### config.mk
export PLATFORM = ihp-sg13g2
export DESIGN_NAME = seg_scan_driver
export DESIGN_NICKNAME = d
export VERILOG_FILES = /design/src/rtl/seg_pkg.sv /design/src/rtl/seg_decode.sv /design/src/rtl/seg_scan_driver.sv
export SDC_FILE = /design/constraint.sdc
export NUM_CORES = 1
export LEC_CHECK = 0
export BUFFER_PORTS_ARGS = -buffer_cell sg13g2_buf_4
export CORE_ASPECT_RATIO = 1.5
export CORE_MARGIN = 20
export CORE_UTILIZATION = 25
export DETAILED_ROUTE_END_ITERATION = 16
export GPL_ROUTABILITY_DRIVEN = 0
export GPL_TIMING_DRIVEN = 0
export MAX_ROUTING_LAYER = Metal4
export SYNTH_ARGS = -nofsm -noshare
export SYNTH_HDL_FRONTEND = slang
export SYNTH_SLANG_ARGS = --single-unit
### constraint.sdc
create_clock -name qclock -period 1.42 [get_ports qclock]
set_input_delay 0.284 -clock qclock [delete_from_list [all_inputs] [get_ports qclock]]
set_output_delay 0.284 -clock qclock [all_outputs]
set_load 0.02 [all_outputs]
### src/rtl/seg_pkg.sv
// Package for the 7-segment scan driver.
// Holds the segment patterns ({a,b,c,d,e,f,g}, a = MSB, active-high) and the
// code-to-segment lookup shared by the decoder.
package seg_pkg;

  localparam logic [6:0] SEG_BLANK = 7'b0000000;
  localparam logic [6:0] SEG_0     = 7'b1111110;
  localparam logic [6:0] SEG_1     = 7'b0110000;
  localparam logic [6:0] SEG_2     = 7'b1101101;
  localparam logic [6:0] SEG_3     = 7'b1111001;
  localparam logic [6:0] SEG_4     = 7'b0110011;
  localparam logic [6:0] SEG_5     = 7'b1011011;
  localparam logic [6:0] SEG_6     = 7'b1011111;
  localparam logic [6:0] SEG_7     = 7'b1110000;
  localparam logic [6:0] SEG_8     = 7'b1111111;
  localparam logic [6:0] SEG_9     = 7'b1111011;
  localparam logic [6:0] SEG_A     = 7'b1110111;
  localparam logic [6:0] SEG_B     = 7'b0011111;
  localparam logic [6:0] SEG_C     = 7'b1001110;
  localparam logic [6:0] SEG_D     = 7'b0111101;
  localparam logic [6:0] SEG_E     = 7'b1001111;
  localparam logic [6:0] SEG_F     = 7'b1000111;

  // Codes 10-15 only light up when hex display is enabled; otherwise blank.
  function automatic logic [6:0] bcd_to_seg(input logic [3:0] code, input logic hex_en);
    logic [6:0] seg;
    seg = SEG_BLANK;
    case (code)
      4'd0: seg = SEG_0;
      4'd1: seg = SEG_1;
      4'd2: seg = SEG_2;
      4'd3: seg = SEG_3;
      4'd4: seg = SEG_4;
      4'd5: seg = SEG_5;
      4'd6: seg = SEG_6;
      4'd7: seg = SEG_7;
      4'd8: seg = SEG_8;
      4'd9: seg = SEG_9;
      4'hA: seg = hex_en ? SEG_A : SEG_BLANK;
      4'hB: seg = hex_en ? SEG_B : SEG_BLANK;
      4'hC: seg = hex_en ? SEG_C : SEG_BLANK;
      4'hD: seg = hex_en ? SEG_D : SEG_BLANK;
      4'hE: seg = hex_en ? SEG_E : SEG_BLANK;
      4'hF: seg = hex_en ? SEG_F : SEG_BLANK;
    endcase
    return seg;
  endfunction

endpackage

### src/rtl/seg_decode.sv
// Combinational 4-bit code to 7-segment decoder.
// Ports:
//   code  in  4  digit code (0-15)
//   blank in  1  force all segments off
//   seg   out 7  {a,b,c,d,e,f,g}, inverted when SEG_ACT_LOW = 1
module seg_decode
  import seg_pkg::*;
#(
  parameter int HEX_EN      = 0,
  parameter int SEG_ACT_LOW = 0
) (
  input  logic [3:0] code,
  input  logic       blank,
  output logic [6:0] seg
);

  localparam logic HEX_ON = (HEX_EN != 0);
  localparam logic ACT_LO = (SEG_ACT_LOW != 0);

  logic [6:0] seg_raw;

  always_comb begin
    seg_raw = blank ? SEG_BLANK : bcd_to_seg(code, HEX_ON);
    seg     = ACT_LO ? ~seg_raw : seg_raw;
  end

endmodule

### src/rtl/seg_scan_driver.sv
// Time-multiplexed N-digit 7-segment scan driver for the washer front panel.
// One digit is driven per scan slot; a frame of digits is snapshotted when the
// scan wraps to digit 0 so a frame never mixes two samples.
// Ports:
//   qclock      in  1           system clock
//   reset       in  1           synchronous, active-high reset
//   digits      in  4*N_DIGITS  digit i = digits[4i+3:4i], digit 0 least significant
//   blink_mask  in  N_DIGITS    1 = digit i blinks
//   lz_blank    in  1           1 = suppress leading zeros
//   discode     out 7           segments {a,b,c,d,e,f,g}
//   enable      out N_DIGITS    one-hot digit select, active-high
//   frame_start out 1           one-cycle pulse when the digit 0 slot begins
module seg_scan_driver
  import seg_pkg::*;
#(
  parameter int N_DIGITS     = 4,
  parameter int SCAN_DIV     = 1000,
  parameter int BLINK_FRAMES = 64,
  parameter int HEX_EN       = 0,
  parameter int SEG_ACT_LOW  = 0
) (
  input  logic                  qclock,
  input  logic                  reset,
  input  logic [4*N_DIGITS-1:0] digits,
  input  logic [N_DIGITS-1:0]   blink_mask,
  input  logic                  lz_blank,
  output logic [6:0]            discode,
  output logic [N_DIGITS-1:0]   enable,
  output logic                  frame_start
);

  localparam int IW = $clog2(N_DIGITS);
  localparam int PW = $clog2(SCAN_DIV);
  localparam int FW = (BLINK_FRAMES > 1) ? $clog2(BLINK_FRAMES) : 1;

  localparam logic [IW-1:0] IDX_LAST = IW'(N_DIGITS - 1);
  localparam logic [PW-1:0] PS_LAST  = PW'(SCAN_DIV - 1);
  localparam logic [FW-1:0] FR_LAST  = FW'(BLINK_FRAMES - 1);
  localparam logic [6:0]    SEG_OFF  = (SEG_ACT_LOW != 0) ? ~SEG_BLANK : SEG_BLANK;

  logic [PW-1:0]         ps_q;
  logic [IW-1:0]         idx_q, idx_nxt;
  logic [FW-1:0]         fr_q, fr_nxt;
  logic                  phase_q, phase_nxt;   // 1 = blinking digits shown
  logic [4*N_DIGITS-1:0] snap_digits;
  logic [N_DIGITS-1:0]   snap_blink;

  logic                  tick, wrap, running;
  logic [4*N_DIGITS-1:0] cur_digits;
  logic [N_DIGITS-1:0]   cur_blink, lz_mask, en_nxt;
  logic [3:0]            cur_code;
  logic                  cur_bl, cur_lz, cur_blank;
  logic [6:0]            seg_d;

  logic [6:0]            seg_p1;
  logic [N_DIGITS-1:0]   en_p1;
  logic                  fs_p1;

  assign tick    = (ps_q == PS_LAST);
  assign wrap    = tick && (idx_q == IDX_LAST);
  assign idx_nxt = (idx_q == IDX_LAST) ? '0 : idx_q + 1'b1;
  // The wrap that starts the scan after reset does not close a frame, so it
  // is not counted; this gives every blink half-period a full BLINK_FRAMES.
  assign running = |en_p1;

  // On the wrap edge the snapshot is being loaded, so slot 0 reads the live
  // inputs directly; every other slot reads the snapshot.
  assign cur_digits = wrap ? digits : snap_digits;
  assign cur_blink  = wrap ? blink_mask : snap_blink;

  always_comb begin
    fr_nxt    = fr_q;
    phase_nxt = phase_q;
    if (wrap && running) begin
      if (fr_q == FR_LAST) begin
        fr_nxt    = '0;
        phase_nxt = ~phase_q;
      end else begin
        fr_nxt = fr_q + 1'b1;
      end
    end
  end

  // A digit is a leading zero when it and every higher digit are zero.
  // Digit 0 is never flagged.
  always_comb begin
    logic all_zero;
    all_zero = 1'b1;
    lz_mask  = '0;
    for (int i = N_DIGITS - 1; i >= 1; i--) begin
      all_zero   = all_zero && (cur_digits[4*i +: 4] == 4'd0);
      lz_mask[i] = all_zero;
    end
  end

  always_comb begin
    cur_code = 4'd0;
    cur_bl   = 1'b0;
    cur_lz   = 1'b0;
    en_nxt   = '0;
    for (int i = 0; i < N_DIGITS; i++) begin
      if (idx_nxt == IW'(i)) begin
        cur_code  = cur_digits[4*i +: 4];
        cur_bl    = cur_blink[i];
        cur_lz    = lz_mask[i];
        en_nxt[i] = 1'b1;
      end
    end
  end

  assign cur_blank = (cur_bl && !phase_nxt) || (lz_blank && cur_lz);

  seg_decode #(
    .HEX_EN      (HEX_EN),
    .SEG_ACT_LOW (SEG_ACT_LOW)
  ) u_decode (
    .code  (cur_code),
    .blank (cur_blank),
    .seg   (seg_d)
  );

  // Stage p1: scan state and registered pin outputs
  always_ff @(posedge qclock) begin
    if (reset) begin
      ps_q    <= '0;
      idx_q   <= IDX_LAST;
      fr_q    <= '0;
      phase_q <= 1'b1;
      seg_p1  <= SEG_OFF;
      en_p1   <= '0;
      fs_p1   <= 1'b0;
    end else begin
      fs_p1 <= 1'b0;
      ps_q  <= tick ? '0 : ps_q + 1'b1;
      if (tick) begin
        idx_q   <= idx_nxt;
        fr_q    <= fr_nxt;
        phase_q <= phase_nxt;
        seg_p1  <= seg_d;
        en_p1   <= en_nxt;
        fs_p1   <= wrap;
      end
    end
  end

  always_ff @(posedge qclock) begin
    if (wrap) begin
      snap_digits <= digits;
      snap_blink  <= blink_mask;
    end
  end

  assign discode     = seg_p1;
  assign enable      = en_p1;
  assign frame_start = fs_p1;

endmodule

==> impl_metrics.env, run 1 <==
export IMPL_r2r_slack_ps=-60
export IMPL_cts_path_max_buffers=2
export IMPL_power_mw=2.817
export IMPL_clk_latency_ps=180
export IMPL_crit_required_ps=1470
export IMPL_post_route_cells_drive_above_1_share=0.2117
export IMPL_cpPeakStageDelay_ps=240
export IMPL_drv_fanout=0
export IMPL_fin_util=0.3427
export IMPL_final_period_utilization=1.043
export IMPL_path_max_fanout=5
export IMPL_drc=0
export IMPL_synth_cell_area_mm2=0.004502
export IMPL_die_area_mm2=0.03056
export IMPL_status="complete, but fails checks"
export IMPL_cts_buffers=9
export IMPL_start_util=0.2602
export IMPL_antenna_cells=0
export IMPL_vias_per_cell=5.273
export IMPL_r2r_start="ps_q[0]"
export IMPL_crit_type="flop to flop"
export IMPL_cts_tree="built"
export IMPL_rsz0062_at_grt="true"
export IMPL_synth_area_per_cell_um2=19.32
export IMPL_slowest_stage="nor4_2"
export IMPL_coreArea_mm2=0.01730
export IMPL_die_h_um=204.3
export IMPL_hold_viol_final=0
export IMPL_hold_path_class="flop to flop"
export IMPL_synth_seq_cells=50
export IMPL_start_kind="flop"
export IMPL_grt_pass1_vias=2082
export IMPL_fin_ws_ps=-61.61
export IMPL_clk_pin_slew_worst_paths_ps=30
export IMPL_vias=1893
export IMPL_drv_cap=0
export IMPL_peakVddDrop_v=0.003211
export IMPL_reg2regPathDepth=10
export IMPL_worstPathArrival_ps=1530
export IMPL_netlist_instances=233
export IMPL_tap_cells=0
export IMPL_overflow=0
export IMPL_wire_per_inst_um=23.48
export IMPL_cts_max_level=3
export IMPL_hold_depth=2
export IMPL_die_w_um=149.6
export IMPL_routed_wirelength_mm=8.428
export IMPL_area_growth_pct=31.68
export IMPL_setup_viol=5
export IMPL_grt_max_degree=9
export IMPL_hold_path_end="discode[5]"
export IMPL_worst_slew_pin_slew_ps=272.3
export IMPL_whs_ps=283.2
export IMPL_final_max_slew_viol_count=0
export IMPL_root_buffer="buf_8"
export IMPL_finalClockSkew_ps=2.618
export IMPL_cts_sinks=50
export IMPL_yosys_cell_types_count=33
export IMPL_final_cell_mix="50 x tiehi, 44 x dfrbpq_1, 34 x buf_4"
export IMPL_io_pins=35
export IMPL_fmax_mhz=674.9
export IMPL_grt_pass1_wl_mm=13.41
export IMPL_track_usage=0.05585
export IMPL_ctsHoldBuffers=0
export IMPL_setup_tns_ps=-141.5
export IMPL_crit_top_cell="o21ai_1"
export IMPL_firstDrtPassIters=4
export IMPL_p_leak_nw=737.8
export IMPL_antenna_found_initial=0
export IMPL_final_common_cell="tiehi"
export IMPL_synth_warnings=1
export IMPL_violations="negative setup slack"
export IMPL_hold_start="discode[5]"
export IMPL_path_delay_family="simple AND/OR/NAND/NOR gates"
export IMPL_drt_iter0_drc=73
export IMPL_path_cells="nand3_1 > nor4_2 > buf_8 > buf_16 > mux2_2 > nand2_2 > buf_1 > o21ai_1 > a22oi_1 > o21ai_1"
export IMPL_min_period_ps=1482
export IMPL_p_per_area_mw_per_mm2=475.1
export IMPL_cp_end_kind="flop"
export IMPL_timing_rr_end="discode[5]"
export IMPL_rows=42
export IMPL_ant_nets=0
export IMPL_port_buffers=34
export IMPL_slew_headroom=0.8914
export IMPL_synth_seq_area_share=0.5442
export IMPL_dp_hpwl_mm=6.481
export IMPL_cp_num_buf_inv=3
export IMPL_fin_nets=378
==> where the power goes <==
part | internal, mW | total [mW] | switching, mW
clock | 0.479 | 0.830 | 0.351
combinational | 0.0405 | 0.0795 | 0.0390
sequential | 1.90 | 1.91 | 0.00267
total | 2.42 | 2.82 | 0.392
==> routing by layer <==
layer | vias to the layer above | wire length [um] | global-route usage
Metal1 | 1053 | - | -
Metal2 | 814 | 4833 | 0.1094
Metal3 | 26 | 3388 | 0.05767
Metal4 | 0 | 206 | 0
Metal5 | - | 0 | -
==> worst max path at each step <==
stage,from,to,cells past startpoint
after floorplan,ps_q[4],discode[3],8
after global placement,ps_q[4],discode[6],8
after detailed placement,ps_q[4],snap_digits[10],8
after CTS,ps_q[2],discode[0],8
after global routing,ps_q[0],discode[5],10
final,ps_q[0],discode[5],10
==> timing repair <==
action / CTS / global route
hold endpoints to repair: 0 / 0
endpoints found under the setup margin: 38 / 25
setup buffers: 18 / 3
resized for setup: 20 / 9
pin swaps: 12 / 7
==> worst min-delay path: stages (launching register included) <==
cell	delay, ps
dfrbpq_1	180
nand2_1	40
o21ai_1	40
==> stage by stage <==
step,cell area [um2],cells,setup WS [ps]
2_1_floorplan,4857,282,44.08
3_3_place_gp,5351,316,-162.9
3_5_place_dp,5401,323,-428.7
4_1_cts,5857,356,-33.02
5_1_grt,5928,359,-156.9
6_report,5928,359,-61.61
==> cells by family (layout without fill, tap and decap cells) <==
kind of cell,Yosys count,count (layout),synth area share
compound gates,30,30,0.07130
mux,28,28,0.1185
other cells,1,50,0.001612
buf+inv,10,87,0.02056
xor+xnor,17,17,0.05482
simple gates,97,97,0.1890
flops,50,50,0.5442
==> registers in the layout, summed over array words and instances, names as in the netlist <==
signal	count
discode	7
enable	4
fr_q	6
frame_start	1
idx_q	2
phase_q	1
ps_q	10
snap_blink	3
snap_digits	16
==> cells in the mapped netlist (all sizes together) <==
| cell type | count | area share |
|---|---|---|
| o21ai | 9 | 0.018 |
| buf | 9 | 0.019 |
| inv | 1 | 0.0012 |
| nand4 | 3 | 0.0073 |
| xor2 | 10 | 0.032 |
| a21oi | 6 | 0.012 |
| nand3b | 3 | 0.0085 |
| nand3 | 7 | 0.014 |
| or2 | 2 | 0.0040 |
| a21o | 7 | 0.020 |
| dfrbpq | 50 | 0.54 |
| and2 | 8 | 0.016 |
| and3 | 1 | 0.0028 |
| nor2 | 25 | 0.040 |
| nand2b | 4 | 0.0081 |
| nand2 | 31 | 0.052 |
| tiehi | 1 | 0.0016 |
| mux4 | 1 | 0.0085 |
| or3 | 2 | 0.0056 |
| mux2 | 27 | 0.11 |
| a221oi | 2 | 0.0064 |
| and4 | 2 | 0.0064 |
| nor4 | 4 | 0.012 |
| or4 | 1 | 0.0032 |
| xnor2 | 7 | 0.023 |
| a22oi | 6 | 0.014 |
| nor3 | 4 | 0.0081 |
==> final cells by class <==
class | count | area (um2)
multi-input cells | 172 | 1978
fillers | 1138 | 11370
clock inverters | 6 | 32.66
inverters | 1 | 5.443
clock buffers | 9 | 212.3
tie cells | 50 | 362.9
plain buffers | 9 | 87.09
flip-flops and latches | 50 | 2460
repair buffers | 62 | 789.3
Note: power is estimated with default switching activity, not from simulation.
==> run 2: changes to the inputs <==
--- a/config.mk
+++ b/config.mk
@@ -8,7 +8,7 @@
 export BUFFER_PORTS_ARGS = -buffer_cell sg13g2_buf_4
 export CORE_ASPECT_RATIO = 1.5
 export CORE_MARGIN = 20
-export CORE_UTILIZATION = 25
+export CORE_UTILIZATION = 40
 export DETAILED_ROUTE_END_ITERATION = 16
 export GPL_ROUTABILITY_DRIVEN = 0
 export GPL_TIMING_DRIVEN = 0
==> run 2 against run 1 <==
  * The flow still finishes with violations (negative setup slack)
  * Clock skew rose by 5.4 ps
  * Critical path depth fell by 2
  * Combinational power fell by 2.9%
  * Non-clock buffer count fell by 6
  * Critical path type unchanged
  * Largest power group unchanged
==> impl_metrics.env, run 2 (synthesis gave the netlist of run 1 again) <==
export IMPL_switchingPower_mw=0.3591
export IMPL_final_max_slew_viol_count=0
export IMPL_root_buffer="buf_4"
export IMPL_crit_required_ps=1550
export IMPL_final_common_cell="tiehi"
export IMPL_cts_buffers=9
export IMPL_r2r_slack_ps=-10
export IMPL_hold_path_class="input port to flop"
export IMPL_cp_end_kind="flop"
export IMPL_post_route_cells_drive_above_1_share=0.2096
export IMPL_p_comb_frac=0.030
export IMPL_ctsHoldBuffers=0
export IMPL_vias_per_cell=5.326
export IMPL_p_leak_nw=341.3
export IMPL_drc=0
export IMPL_placed_cells=323
export IMPL_post_place_ws_ps=-420.1
export IMPL_coreArea_mm2=0.01078
export IMPL_clk_pin_slew_worst_paths_ps=50
export IMPL_crit_end="discode[3]"
export IMPL_hold_depth=2
export IMPL_slew_headroom=0.8871
export IMPL_io_pins=35
export IMPL_final_cell_mix="50 x tiehi, 44 x buf_4, 44 x dfrbpq_1"
export IMPL_cts_sinks=50
export IMPL_fin_nets=372
export IMPL_cts_tree="built"
export IMPL_finalClockSkew_ps=8.001
export IMPL_grt_pass1_vias=1923
export IMPL_p_int_mw=2.181
export IMPL_hold_start="digits[6]"
export IMPL_drt_iter0_drc=80
export IMPL_final_period_utilization=1.007
export IMPL_cts_path_max_buffers=2
export IMPL_area_growth_pct=28.62
export IMPL_crit_type="flop to flop"
export IMPL_start_kind="flop"
export IMPL_status="complete, but fails checks"
export IMPL_crit_path_start="idx_q[1]"
export IMPL_dp_hpwl_mm=5.811
export IMPL_port_buffers=34
export IMPL_tap_cells=0
export IMPL_min_period_ps=1430
export IMPL_die_h_um=169.9
export IMPL_r2r_start="idx_q[1]"
export IMPL_antenna_found_initial=0
export IMPL_sw_frac_of_total=0.1413
export IMPL_clk_latency_ps=240
export IMPL_nFillCells=613
export IMPL_worstPathArrival_ps=1560
export IMPL_peakVddDrop_v=0.005658
export IMPL_violations="negative setup slack"
export IMPL_cts_max_level=3
export IMPL_overflow=0
export IMPL_final_cells=353
export IMPL_rows=33
export IMPL_pwr_share_seq=0.747
export IMPL_drv_fanout=0
export IMPL_regMostFlops="snap_digits"
export IMPL_setup_viol=1
export IMPL_drv_cap=0
export IMPL_hold_viol_final=0
export IMPL_die_area_mm2=0.02152
export IMPL_reg2regPathDepth=8
export IMPL_worst_slew_pin_slew_ps=283.1
export IMPL_grt_pass1_wl_mm=12.02
export IMPL_clkPwrFrac=0.223
export IMPL_grt_max_degree=9
export IMPL_wire_per_inst_um=21.52
export IMPL_p_per_area_mw_per_mm2=438.8
export IMPL_path_max_fanout=8
export IMPL_die_w_um=126.6
export IMPL_vias=1880
export IMPL_power_mw=2.541
export IMPL_start_util=0.4177
export IMPL_rsz0062_at_grt="true"
export IMPL_fin_ws_ps=-10.38
export IMPL_antenna_cells=0
export IMPL_routed_wirelength_mm=7.597
export IMPL_largest_reg_flops=16
export IMPL_ant_nets=0
export IMPL_track_usage=0.07115
export IMPL_fmax_mhz=699.1
export IMPL_firstDrtPassIters=4
export IMPL_timing_rr_end="discode[3]"
## run 2: how the worst min path moves through the flow
stage / end / slack (ps)
2_1_floorplan: ps_q[0] / 280
3_3_place_gp: discode[5] / 280
3_5_place_dp: discode[5] / 280
4_1_cts: snap_digits[6] / 220
5_1_grt: snap_digits[13] / 210
6_report: snap_digits[6] / 230
## run 2: worst max-delay path, cell delays in order, from the launching register on
cell,delay (ps)
dfrbpq_1,210
buf_2,90
buf_2,140
nor2_1,110
a22oi_1,190
and2_1,190
nand2_2,110
a221oi_1,150
a21o_1,130
## run 2: power groups by stage
stage,sequential (mW),clock [mW],combinational [mW]
final,1.90,0.566,0.0772
after CTS,1.90,0.592,0.0761
after global placement,1.92,0,0.0688
after global routing,1.89,0.635,0.0876
after detailed placement,1.92,0,0.0706
after floorplan,1.92,0,0.0297
## run 2: timing repair
action,4_1_cts,5_1_grt
setup endpoints to repair,32,25
gates resized for setup,19,9
setup buffers,15,1
gates cloned,0,0
pin swaps,10,4
## run 2: area by class of cell
class	count	area [um2]	share of cell area
repair buffers	56	731.2	0.1263
clock inverters	6	32.66	0.005641
tie cells	50	362.9	0.06268
flip-flops and latches	50	2460	0.4249
clock buffers	9	130.6	0.02256
plain buffers	9	101.6	0.01755
multi-input cells	172	1965	0.3394
inverters	1	5.443	0.0009401
## run 2: per-layer routing
metal | vias to the layer above | global-route usage | routed length [um]
Metal5 | - | - | 0
Metal4 | 0 | 0 | 201
Metal3 | 44 | 0.07156 | 3016
Metal2 | 800 | 0.1418 | 4379
Metal1 | 1036 | - | -
## run 2: stage by stage
step,TNS [ps],instance area [um2],utilization,hold slack (ps)
final,-10.38,5790,0.5372,233.5
after global routing,-788.0,5790,0.5372,208.0
after CTS,0,5732,0.5318,217.5
after detailed placement,-9254,5401,0.5012,278.7
after global placement,-509.6,5351,0.4965,275.5
after floorplan,0,4857,-,281.0
==> run 3: changes to the inputs <==
--- a/config.mk
+++ b/config.mk
@@ -5,7 +5,7 @@
 export SDC_FILE = /design/constraint.sdc
 export NUM_CORES = 1
 export LEC_CHECK = 0
-export BUFFER_PORTS_ARGS = -buffer_cell sg13g2_buf_4
+export BUFFER_PORTS_ARGS = -buffer_cell sg13g2_buf_1
 export CORE_ASPECT_RATIO = 1.5
 export CORE_MARGIN = 20
 export CORE_UTILIZATION = 40
==> run 3 against run 2 <==
  * The flow now finishes without violations
  * Clock power shrank 2%
  * Critical path depth rose by 1
  * First-iteration DRC count down 13%
  * Cell area shrank 3.8%
  * Sequential share of layout area increased by 1.8 points
  * Critical path type unchanged
==> impl_metrics.env, run 3 (synthesis gave the netlist of run 1 again) <==
export IMPL_stdcell_area_mm2=0.005572
export IMPL_clk_pin_slew_worst_paths_ps=50
export IMPL_drv_fanout=0
export IMPL_cts_path_max_buffers=2
export IMPL_worstPathArrival_ps=1520
export IMPL_peakVddDrop_v=0.002579
export IMPL_crit_required_ps=1530
export IMPL_start_kind="flop"
export IMPL_coreArea_mm2=0.01078
export IMPL_antenna_cells=0
export IMPL_cts_buffers=9
export IMPL_rows=33
export IMPL_placed_area_mm2=0.005155
export IMPL_min_period_ps=1410
export IMPL_grtUsagemetal2=0.1328
export IMPL_vias_per_cell=5.170
export IMPL_path_max_fanout=6
export IMPL_r2r_start="ps_q[4]"
export IMPL_area_growth_pct=23.78
export IMPL_firstDrtPassIters=4
export IMPL_slowest_stage="nor4_2"
export IMPL_die_area_mm2=0.02152
export IMPL_hold_path_class="input port to flop"
export IMPL_drv_cap=0
export IMPL_path_delay_family="simple AND/OR/NAND/NOR gates"
export IMPL_final_cell_mix="66 x buf_1, 50 x tiehi, 40 x dfrbpq_1"
export IMPL_p_leak_nw=344.5
export IMPL_drt_iter0_drc=70
export IMPL_grt_pass1_wl_mm=11.94
export IMPL_hold_start="digits[8]"
export IMPL_reg2regPathDepth=9
export IMPL_fin_util=0.5170
export IMPL_root_buffer="buf_4"
export IMPL_rsz0062_at_grt="true"
export IMPL_setup_viol=0
export IMPL_track_usage=0.07049
export IMPL_die_h_um=169.9
export IMPL_cts_sinks=50
export IMPL_clk_latency_ps=230
export IMPL_finalClockSkew_ps=5.391
export IMPL_fin_nets=383
export IMPL_grt_util_metal4=0.002194
export IMPL_start_util=0.4177
export IMPL_routed_wirelength_mm=7.539
export IMPL_hold_viol_final=0
export IMPL_vias=1882
export IMPL_slew_headroom=0.8965
export IMPL_cts_tree="built"
export IMPL_drc=0
export IMPL_path_cells="nand3b_1 > nor4_2 > buf_8 > buf_1 > mux2_2 > nand2_2 > o21ai_1 > a221oi_1 > a21o_1"
export IMPL_post_place_ws_ps=-378.5
export IMPL_final_max_slew_viol_count=0
export IMPL_regMostFlops="snap_digits"
export IMPL_crit_path_start="ps_q[4]"
export IMPL_dp_hpwl_mm=5.726
export IMPL_port_buffers=34
export IMPL_status="completed"
export IMPL_use_metal3=0.07506
export IMPL_hold_depth=2
export IMPL_die_w_um=126.6
export IMPL_ant_nets=0
export IMPL_io_pins=35
export IMPL_fin_ws_ps=10.01
export IMPL_cp_depth=9
export IMPL_crit_type="flop to flop"
export IMPL_wire_per_inst_um=20.71
export IMPL_cts_max_level=3
export IMPL_cpPeakStageDelay_ps=210
export IMPL_antenna_found_initial=0
export IMPL_cp_end_kind="flop"
export IMPL_grt_max_degree=9
export IMPL_ctsHoldBuffers=0
export IMPL_final_common_cell="buf_1"
export IMPL_tap_cells=0
export IMPL_grt_pass1_vias=1970
export IMPL_overflow=0
export IMPL_fmax_mhz=709.2
export IMPL_grt_busiest_layer="Metal2"
export IMPL_cp_num_buf_inv=2
export IMPL_post_route_cells_drive_above_1_share=0.1236
export IMPL_p_per_area_mw_per_mm2=450.8
export IMPL_final_period_utilization=0.9929
export IMPL_largest_reg_flops=16
export IMPL_worst_slew_pin_slew_ps=259.4
run 3: path summary, 6_finish.rpt:
check / to / slack [ps]
setup / recovery: discode[1] / 10
hold / removal: snap_digits[8] / 240
setup reg to reg: discode[1] / 10
hold reg to reg: discode[2] / 280
run 3: layer usage:
layer,up-vias,wire (um)
Metal5,-,0
Metal2,792,4284
Metal1,1065,-
Metal4,0,183
Metal3,25,3071
run 3: power breakdown:
| part | internal [mW] | total (mW) | switching, mW |
|---|---|---|---|
| Combinational | 0.0229 | 0.0599 | 0.0369 |
| Sequential | 1.90 | 1.90 | 0.00192 |
| Clock | 0.246 | 0.554 | 0.308 |
| Total | 2.17 | 2.51 | 0.347 |
run 3: final cells by class:
cell class	instances	area [um2]
fillers	634	5206
flip-flops and latches	50	2468
multi-input cells	172	1978
repair buffers	67	506.2
tie cells	50	362.9
clock buffers	9	130.6
plain buffers	9	88.91
clock inverters	6	32.66
inverters	1	5.443
run 3: what timing repair did:
item	4_1_cts	5_1_grt
hold endpoints to repair	0	0
resized for setup	16	14
gates cloned	0	0
setup buffers	13	14
pin swaps	9	13
setup endpoints to repair	33	26
run 3: through the flow:
stage / power, mW / hold WS [ps] / cells / TNS (ps)
2_1_floorplan: 1.953 / 281.0 / 282 / 0
3_3_place_gp: 1.972 / 271.2 / 316 / -594.1
3_5_place_dp: 1.975 / 273.8 / 323 / -8609
4_1_cts: 2.534 / 226.3 / 351 / -128.9
5_1_grt: 2.595 / 215.5 / 364 / -312.1
6_report: 2.512 / 240.5 / 364 / 0
run 3: worst register-to-register path: stages, from the launching register on:
cell and delay, ps:
dfrbpq_2 190, nand3b_1 110, nor4_2 210, buf_8 130
buf_1 70, mux2_2 180, nand2_2 70, o21ai_1 80
a221oi_1 140, a21o_1 90
